**config.mk**
```make
export PLATFORM = ihp-sg13g2
export DESIGN_NAME = tt_settle_timer
export DESIGN_NICKNAME = d
export VERILOG_FILES = /design/src/rtl/tt_check_pkg.sv /design/src/rtl/tt_settle_timer.sv
export SDC_FILE = /design/constraint.sdc
export NUM_CORES = 1
export LEC_CHECK = 0
export ABC_CLOCK_PERIOD_IN_PS = 1000
export BUFFER_PORTS_ARGS = -buffer_cell sg13g2_buf_2
export CORE_AREA = 20 20 83 86
export CTS_CLUSTER_SIZE = 6
export DETAILED_ROUTE_END_ITERATION = 12
export DIE_AREA = 0 0 103 106
export GPL_TIMING_DRIVEN = 0
export PLACE_DENSITY = 0.32
export SYNTH_ARGS = -nofsm -noshare
export SYNTH_HDL_FRONTEND = slang
export SYNTH_SLANG_ARGS = --single-unit
```
**constraint.sdc**
```tcl
create_clock -name clk -period 1 [get_ports clk]
set_clock_uncertainty 0.1 [all_clocks]
set_input_delay 0.15 -clock clk [delete_from_list [all_inputs] [get_ports clk]]
set_output_delay 0.15 -clock clk [all_outputs]
set_load 0.05 [all_outputs]
```
**src/rtl/tt_check_pkg.sv**
```systemverilog
// Shared state encoding, settle-counter width and row-count helper for the
// truth-table response checker.
package tt_check_pkg;

  typedef enum logic [1:0] {
    ST_IDLE   = 2'd0,
    ST_HOLD   = 2'd1,
    ST_SAMPLE = 2'd2,
    ST_DONE   = 2'd3
  } state_t;

  localparam int SETTLE_W = 4;

  function automatic int rows(input int n);
    return 1 << n;
  endfunction

endpackage

```
**src/rtl/tt_settle_timer.sv**
```systemverilog
// Loadable down-counter that times how long each stimulus row is held
// before the response is sampled.
module tt_settle_timer
  import tt_check_pkg::*;
#(
  parameter int W = SETTLE_W
) (
  input  logic         clk,
  input  logic         rst_n,
  input  logic         load,
  input  logic [W-1:0] value,
  output logic         zero
);

  logic [W-1:0] count_reg;

  always_ff @(posedge clk or negedge rst_n) begin
    if (!rst_n) begin
      count_reg <= '0;
    end else if (load) begin
      count_reg <= value;
    end else if (count_reg != '0) begin
      count_reg <= count_reg - 1'b1;
    end
  end

  assign zero = (count_reg == '0);

endmodule

```
==> results of run 1 <==
==> kinds of logic after synthesis <==
kind of cell,Yosys count,share of synthesized area (%)
AOI/OAI and AO/OA,5,13.9
buffers and inverters,1,1.49
and+or+nand+nor,8,20.9
muxes,2,9.95
DFF,4,53.7
==> area by class of cell <==
class	count	area, um^2
timing repair buffer	10	99.8
inverter	1	5.44
fill	292	3270
clock buffer	3	27.2
multi-input combinational	15	174
sequential	4	200
==> routing by layer <==
| layer | global-route usage (%) | up-vias | share of wire [%] |
|---|---|---|---|
| Metal5 | 0 | - | 0 |
| Metal4 | 0 | 0 | 0 |
| Metal3 | 3.16 | 0 | 70 |
| Metal2 | 1.56 | 86 | 30 |
| Metal1 | - | 100 | - |
==> worst max-delay path, cell delays in order, from the launching register on <==
cell	delay, ps
dfrbpq_2	200
nor3_2	110
nor2b_2	140
buf_8	100
==> power breakdown <==
| group | total (mW) | switching (mW) | internal (mW) |
|---|---|---|---|
| clock | 0.0999 | 0.0412 | 0.0585 |
| sequential | 0.257 | 0.0157 | 0.241 |
| combinational | 0.0697 | 0.0277 | 0.0420 |
==> per-stage QoR <==
stage	instances	setup WS, ps	hold slack [ps]
floorplan	20	40.4	129
finish	33	60.0	80.5
CTS	30	18.7	74.9
global placement	27	78.5	221
global route	33	-0.442	79.5
detailed placement	27	89.4	219
==> synthesized netlist by cell type <==
cell      instances  area [um^2]
nor2b_1           1         9.07
mux2_1            2         36.3
nor2b_2           1         12.7
inv_1             1         5.44
nand2_1           1         7.26
nor3_1            3         27.2
nand2b_1          1         9.07
a21o_1            1         12.7
o21ai_1           2         18.1
a21oi_1           1         9.07
dfrbpq_1          4          196
nor2_2            1         10.9
a22oi_1           1         10.8
==> what timing repair did <==
item                                    4_1_cts  5_1_grt
resized for setup                             5        1
endpoints found under the setup margin        1        1
pin swaps                                     0        1
setup buffers                                 0        3
hold endpoints to repair                      0        0
==> layout by cell type (no fill, tap or decap), types with 2 or more instances in the layout <==
cell	instances
buf_2	9
buf_1	3
nor2b_2	2
o21ai_1	2
nor3_1	2
mux2_1	2
dfrbpq_2	2
dfrbpq_1	2
==> worst paths after layout <==
kind	from	end	slack, ps	cells after the start
setup reg to reg	count_reg[1]$_DFFE_PN0P_	count_reg[2]$_DFFE_PN0P_	230	3
hold / removal	value[3]	count_reg[3]$_DFFE_PN0P_	80	3
hold reg to reg	count_reg[3]$_DFFE_PN0P_	count_reg[3]$_DFFE_PN0P_	250	2
setup / recovery	count_reg[2]$_DFFE_PN0P_	zero	60	3
max in group asynchronous	rst_n	count_reg[3]$_DFFE_PN0P_	660	1
min in group asynchronous	rst_n	count_reg[2]$_DFFE_PN0P_	120	1
==> impl_metrics.env, run 1 <==
export IMPL_insertion_delay_ps=140
export IMPL_port_buffers=7
export IMPL_die_h_um=106
export IMPL_crit_fanout=5
export IMPL_die_w_um=103
export IMPL_grt_overflow_total=0
export IMPL_post_route_util_pct=13.4
export IMPL_worstMarginPinSlew_ps=105
export IMPL_cp_start_kind="flip-flop"
export IMPL_worstPathRequired_ps=750
export IMPL_rows=16
export IMPL_path_clk_slew_ps=30
export IMPL_design_die_area_um2=10900
export IMPL_cts_buffers=3
export IMPL_root_buffer="buf_2"
export IMPL_cts_sinks=4
export IMPL_ys_ff_latch=4
export IMPL_htreeDepth=1
export IMPL_final_area_um2=506
export IMPL_max_slew_margin_pct=95.8
export IMPL_ant_nets=0
export IMPL_hold_viol=0
export IMPL_drt_metal2_wl_um=246
export IMPL_syn2layout_area_growth_pct=38.8
export IMPL_synth_warnings=1
export IMPL_drc_errors=0
export IMPL_track_usage_pct=1.25
export IMPL_place_congestion=0.498
export IMPL_dpl_hpwl_um=632
export IMPL_slew_viol_final=0
export IMPL_grt_max_degree=8
export IMPL_drv_cap=0
export IMPL_wl_metal3_um=561
export IMPL_final_nets=42
export IMPL_fanout_violations=0
export IMPL_wl_um=807
export IMPL_n_antenna_cell=0
export IMPL_antenna_found_initial=0
export IMPL_cellPowerDensity_nw_per_um2=842
export IMPL_critPathCaptureType="output pin"
export IMPL_min_period_ps=940
export IMPL_p_leak_nw=205
export IMPL_critical_path_class="flip-flop to output pin"
export IMPL_start_util_pct=9.66
export IMPL_yosys_cell_types_count=13
export IMPL_syn_area_per_cell_um2=18.2
export IMPL_peakVddDrop_mv=2.94
export IMPL_cts_hold_buf=0
export IMPL_post_drt_wl_per_cell_um=24.5
export IMPL_period_share_pct=94.0
export IMPL_first_pass_iters=2
export IMPL_netlist_area_um2=365
export IMPL_taps=0
export IMPL_hold_path_class="primary input to flip-flop"
export IMPL_fmax_mhz=1060
export IMPL_drive_gt1_share_pct=48.5
export IMPL_vias_per_cell=5.64
export IMPL_finalPower_uw=426
export IMPL_status="complete, no violations"
export IMPL_syn_inst=20
export IMPL_tritoncts="built"
export IMPL_fin_setup_tns_ps=0
export IMPL_core_area_um2=3770
export IMPL_cp_data_arrival_time_ps=690
export IMPL_cts_buffer_depth=2
export IMPL_synth_seq_area_share_pct=53.7
export IMPL_syn_num_nets=27
export IMPL_largest_register_ff_count=4
export IMPL_drtIter0Drc=14
export IMPL_setup_violations=0
export IMPL_wl_metal4_um=0
export IMPL_grt_pass1_wl_um=1270
export IMPL_place_area_um2=428
export IMPL_grt_pass1_vias=202
export IMPL_vias=186
export IMPL_num_io_pins=8
Note: power is estimated with default switching activity, not from simulation.
==> inputs of run 2 (changes only) <==
--- a/config.mk
+++ b/config.mk
@@ -7,12 +7,13 @@
 export LEC_CHECK = 0
 export ABC_CLOCK_PERIOD_IN_PS = 1000
 export BUFFER_PORTS_ARGS = -buffer_cell sg13g2_buf_2
-export CORE_AREA = 20 20 83 86
+export CORE_AREA = 24 24 87 90
 export CTS_CLUSTER_SIZE = 6
 export DETAILED_ROUTE_END_ITERATION = 12
-export DIE_AREA = 0 0 103 106
+export DIE_AREA = 0 0 111 114
 export GPL_TIMING_DRIVEN = 0
 export PLACE_DENSITY = 0.32
+export SKIP_LAST_GASP = 1
 export SYNTH_ARGS = -nofsm -noshare
 export SYNTH_HDL_FRONTEND = slang
 export SYNTH_SLANG_ARGS = --single-unit
==> run 2 against run 1 <==
- worst setup slack got worse by 22 ps
- critical path depth unchanged
- routed wire length increased by 4.3%
- combinational power decreased by 7.9%
- cell area decreased by 2.9%
- sequential power about the same
- clock power about the same
- fmax decreased by 2.2%
- core utilization decreased by 0.48 points
- non-clock buffer count decreased by 2
==> impl_metrics.env, run 2 (synthesized netlist as in run 1, its figures left out) <==
export IMPL_max_slew_margin_pct=95.7
export IMPL_fmax_mhz=1040
export IMPL_start_util_pct=9.59
export IMPL_tritoncts="built"
export IMPL_die_w_um=111
export IMPL_drtIter0Drc=3
export IMPL_grt_pass1_wl_um=1320
export IMPL_instances_no_fill=31
export IMPL_grt_overflow_total=0
export IMPL_cts_sinks=4
export IMPL_insertion_delay_ps=140
export IMPL_critPathCaptureType="output pin"
export IMPL_drc_errors=0
export IMPL_slew_viol_final=0
export IMPL_vias_per_cell=6.00
export IMPL_rr_startpoint="count_reg[1]$_DFFE_PN0P_"
export IMPL_rows=16
export IMPL_htreeDepth=1
export IMPL_path_cells="nor3_2, nor2b_2, buf_8"
export IMPL_root_buffer="buf_2"
export IMPL_crit_fanout=5
export IMPL_die_h_um=114
export IMPL_dp_slack_ps=100
export IMPL_cellPowerDensity_nw_per_um2=860
export IMPL_hold_viol=0
export IMPL_syn2layout_area_growth_pct=34.8
export IMPL_track_usage_pct=1.08
export IMPL_peakVddDrop_mv=5.24
export IMPL_post_route_util_pct=12.9
export IMPL_post_drt_wl_per_cell_um=27.2
export IMPL_finalPower_uw=423
export IMPL_cp_data_arrival_time_ps=710
export IMPL_wl_um=842
export IMPL_final_nets=40
export IMPL_placedCellCount=27
export IMPL_p_leak_nw=207
export IMPL_taps=0
export IMPL_crit_family="simple AND/OR/NAND/NOR gates"
export IMPL_worstMarginPinSlew_ps=109
export IMPL_period_share_pct=96.2
export IMPL_first_pass_iters=2
export IMPL_critical_path_class="flip-flop to output pin"
export IMPL_vias=186
export IMPL_worstPathRequired_ps=750
export IMPL_rr_worst_depth=3
export IMPL_ant_nets=0
export IMPL_core_area_um2=3800
export IMPL_fin_ws_ps=38.5
export IMPL_cp_start_kind="flip-flop"
export IMPL_worst_r2r_endpoint="count_reg[2]$_DFFE_PN0P_"
export IMPL_path_clk_slew_ps=30
export IMPL_grt_pass1_vias=202
export IMPL_num_io_pins=8
export IMPL_drive_gt1_share_pct=51.6
export IMPL_fin_setup_tns_ps=0
export IMPL_status="complete, no violations"
export IMPL_antenna_found_initial=0
export IMPL_cts_buffers=3
export IMPL_min_period_ps=962
export IMPL_rrSetupSlack_ps=210
export IMPL_fanout_violations=0
export IMPL_rsz0062_at_grt="no"
export IMPL_path_buf_inv=1
export IMPL_crit_end="zero"
export IMPL_crit_path_max_incr_delay_ps=210
export IMPL_port_buffers=7
export IMPL_drv_cap=0
export IMPL_grt_max_degree=8
export IMPL_cp_depth=3
export IMPL_n_antenna_cell=0
export IMPL_mostFrequentLayoutCell="buf_2"
export IMPL_design_die_area_um2=12700
export IMPL_setup_violations=0
export IMPL_hold_path_class="primary input to flip-flop"
export IMPL_cts_buffer_depth=2
export IMPL_place_congestion=0.498
export IMPL_dpl_hpwl_um=650
export IMPL_nFillCells=299
export IMPL_critPathLaunch="count_reg[2]$_DFFE_PN0P_"
export IMPL_largest_register_ff_count=4
export IMPL_crit_slowest_cell="dfrbpq_2"
run 2: layout make-up:
cell class | instances | area (um^2) | share of cell area (%)
Timing Repair Buffer | 8 | 85.3 | 17.3
Clock buffer | 3 | 27.2 | 5.54
Inverter | 1 | 5.44 | 1.11
Multi-Input combinational cell | 15 | 174 | 35.4
Sequential cell | 4 | 200 | 40.6
run 2: per-layer routing:
layer	GRT usage (%)	vias to the layer above	wire length [um]
Metal5	0	-	0
Metal4	0	0	2
Metal3	2.61	2	594
Metal2	1.50	88	245
Metal1	-	96	-
run 2: power by group:
group	internal, mW	switching, mW	total [mW]
clock	0.0585	0.0420	0.101
combinational	0.0386	0.0256	0.0642
sequential	0.241	0.0171	0.258
total	0.338	0.0847	0.423
run 2: how the worst min path moves through the flow:
| stage | from | endpoint | slack [ps] | depth (start not counted) |
|---|---|---|---|---|
| final | value[3] | count_reg[3]$_DFFE_PN0P_ | 80 | 3 |
| after global routing | value[3] | count_reg[3]$_DFFE_PN0P_ | 90 | 3 |
| after CTS | value[3] | count_reg[3]$_DFFE_PN0P_ | 80 | 3 |
| after detailed placement | value[3] | count_reg[3]$_DFFE_PN0P_ | 220 | 3 |
| after global placement | value[3] | count_reg[3]$_DFFE_PN0P_ | 220 | 3 |
| after floorplan | load | count_reg[1]$_DFFE_PN0P_ | 130 | 1 |
run 2: stage by stage:
stage / instance area [um^2] / hold WS, ps
2_1_floorplan: 365 / 129
3_3_place_gp: 428 / 223
3_5_place_dp: 428 / 221
4_1_cts: 481 / 75.3
5_1_grt: 492 / 87.1
6_report: 492 / 79.9
run 2: repair_timing:
| item | CTS | global route |
|---|---|---|
| hold buffers | 0 | 0 |
| resized for setup | 4 | 2 |
| setup buffers | 0 | 1 |
| pin swaps | 0 | 1 |
| setup endpoints to repair | 1 | 1 |
run 2: tightest hold or removal path, delay by kind of cell:
family / cells / cell delay [ps]
compound gates: 1 / 40
buf+inv: 1 / 60
simple gates: 1 / 40
==> inputs of run 3 (changes only) <==
--- a/config.mk
+++ b/config.mk
@@ -6,7 +6,7 @@
 export NUM_CORES = 1
 export LEC_CHECK = 0
 export ABC_CLOCK_PERIOD_IN_PS = 1000
-export BUFFER_PORTS_ARGS = -buffer_cell sg13g2_buf_2
+export BUFFER_PORTS_ARGS = -buffer_cell sg13g2_buf_1
 export CORE_AREA = 24 24 87 90
 export CTS_CLUSTER_SIZE = 6
 export DETAILED_ROUTE_END_ITERATION = 12
==> run 3 against run 2 <==
- global-route usage about the same
- fmax fell by 1.1%
- combinational power is 3.9% higher
- clock power about the same
- flip-flop and latch count is the same
- critical path type unchanged
- critical endpoint unchanged
==> impl_metrics.env, run 3 (synthesized netlist as in run 1, its figures left out) <==
export IMPL_status="complete, no violations"
export IMPL_die_w_um=111
export IMPL_port_buffers=7
export IMPL_wl_metal4_um=0
export IMPL_peakVddDrop_mv=2.50
export IMPL_antenna_found_initial=0
export IMPL_worstMarginPinSlew_ps=138
export IMPL_ant_nets=0
export IMPL_place_area_um2=415
export IMPL_cellPowerDensity_nw_per_um2=869
export IMPL_grt_pass1_vias=199
export IMPL_track_usage_pct=1.05
export IMPL_final_nets=41
export IMPL_setup_violations=0
export IMPL_layout_common_cells="8 x buf_1, 3 x buf_2, 3 x dfrbpq_1"
export IMPL_design_die_area_um2=12700
export IMPL_period_share_pct=97.2
export IMPL_crit_family="simple AND/OR/NAND/NOR gates"
export IMPL_crit_fanout=4
export IMPL_wl_metal3_um=601
export IMPL_cts_buffer_depth=2
export IMPL_worstPathRequired_ps=750
export IMPL_path_buf_inv=1
export IMPL_crit_slowest_cell="dfrbpq_2"
export IMPL_place_congestion=0.499
export IMPL_grt_pass1_wl_um=1240
export IMPL_fin_ws_ps=28.0
export IMPL_crit_path_max_incr_delay_ps=200
export IMPL_cts_buffers=3
export IMPL_critical_path_class="flip-flop to output pin"
export IMPL_insertion_delay_ps=140
export IMPL_cp_data_arrival_time_ps=720
export IMPL_path_clk_slew_ps=30
export IMPL_num_io_pins=8
export IMPL_grt_overflow_total=0
export IMPL_instances_no_fill=32
export IMPL_max_slew_margin_pct=94.5
export IMPL_wl_um=855
export IMPL_vias_per_cell=5.75
export IMPL_n_antenna_cell=0
export IMPL_drv_cap=0
export IMPL_placedCellCount=27
export IMPL_dp_slack_ps=21.6
export IMPL_tritoncts="built"
export IMPL_die_h_um=114
export IMPL_drt_metal2_wl_um=254
export IMPL_hold_viol=0
export IMPL_critPathCaptureType="output pin"
export IMPL_path_cells="nor3_2, nor2b_2, buf_8"
export IMPL_hold_path_class="primary input to flip-flop"
export IMPL_largest_register_ff_count=4
export IMPL_cts_sinks=4
export IMPL_core_area_um2=3800
export IMPL_first_pass_iters=3
export IMPL_htreeDepth=1
export IMPL_post_drt_wl_per_cell_um=26.7
export IMPL_min_period_ps=972
export IMPL_drc_errors=0
export IMPL_taps=0
export IMPL_root_buffer="buf_2"
export IMPL_cp_start_kind="flip-flop"
export IMPL_drive_gt1_share_pct=28.1
export IMPL_vias=184
export IMPL_p_leak_nw=207
export IMPL_rows=16
export IMPL_fmax_mhz=1030
export IMPL_start_util_pct=9.59
export IMPL_mostFrequentLayoutCell="buf_1"
export IMPL_slew_viol_final=0
export IMPL_syn2layout_area_growth_pct=33.3
export IMPL_grt_max_degree=8
export IMPL_fanout_violations=0
export IMPL_drtIter0Drc=7
export IMPL_final_area_um2=486
==> run 3: cell types whose count changed in the layout (fill, tap and decap cells not counted) <==
cell	delta
buf_1	+7
buf_2	-6
dfrbpq_1	+1
dfrbpq_2	-1
==> run 3: area by class of cell <==
type	count	area, um^2
fill	298	3320
sequential	4	198
multi-input combinational	15	174
timing repair buffer	9	81.6
clock buffer	3	27.2
inverter	1	5.44
==> run 3: where the power goes <==
part / switching (mW) / internal (mW) / total (mW)
registers: 0.0162 / 0.239 / 0.256
logic: 0.0289 / 0.0378 / 0.0667
clock network: 0.0416 / 0.0585 / 0.100
total: 0.0866 / 0.336 / 0.423
==> run 3: repair_timing <==
action                     CTS  global route
hold buffers                 0             0
pin swaps                    0             1
resized for setup            4             2
hold endpoints to repair     0             0
setup endpoints to repair    1             1
gates cloned                 0             0
setup buffers                0             2
==> run 3: per-stage QoR <==
step	total power [mW]	hold slack, ps	TNS (ps)	util (%)
floorplan	0.288	129	0	-
global placement	0.307	220	0	10.9
detailed placement	0.306	213	0	10.9
CTS	0.412	71.9	0	12.1
global route	0.442	98.2	-18.3	12.8
finish	0.423	75.5	0	12.8
==> run 3: worst min-delay path, stage by stage <==
cell	delay [ps]
buf_1	50
nand2_1	40
o21ai_1	40
==> run 3: worst paths after layout <==
check                                    startpoint  cells past startpoint  slack (ps)                  endpoint
min                                        value[3]                      3          80  count_reg[3]$_DFFE_PN0P_
min reg2reg                count_reg[3]$_DFFE_PN0P_                      2         260  count_reg[3]$_DFFE_PN0P_
max reg2reg                count_reg[2]$_DFFE_PN0P_                      4         230  count_reg[2]$_DFFE_PN0P_
max in group asynchronous                     rst_n                      1         600  count_reg[0]$_DFFE_PN0P_
min in group asynchronous                     rst_n                      1         170  count_reg[2]$_DFFE_PN0P_
max                        count_reg[2]$_DFFE_PN0P_                      3          30                      zero
==> run 3: layer usage <==
| layer | global-route usage (%) | share of wire [%] | vias to the layer above |
|---|---|---|---|
| Metal5 | 0 | 0 | - |
| Metal4 | 0 | 0 | 0 |
| Metal3 | 2.81 | 70 | 0 |
| Metal2 | 1.12 | 30 | 86 |
| Metal1 | - | - | 98 |
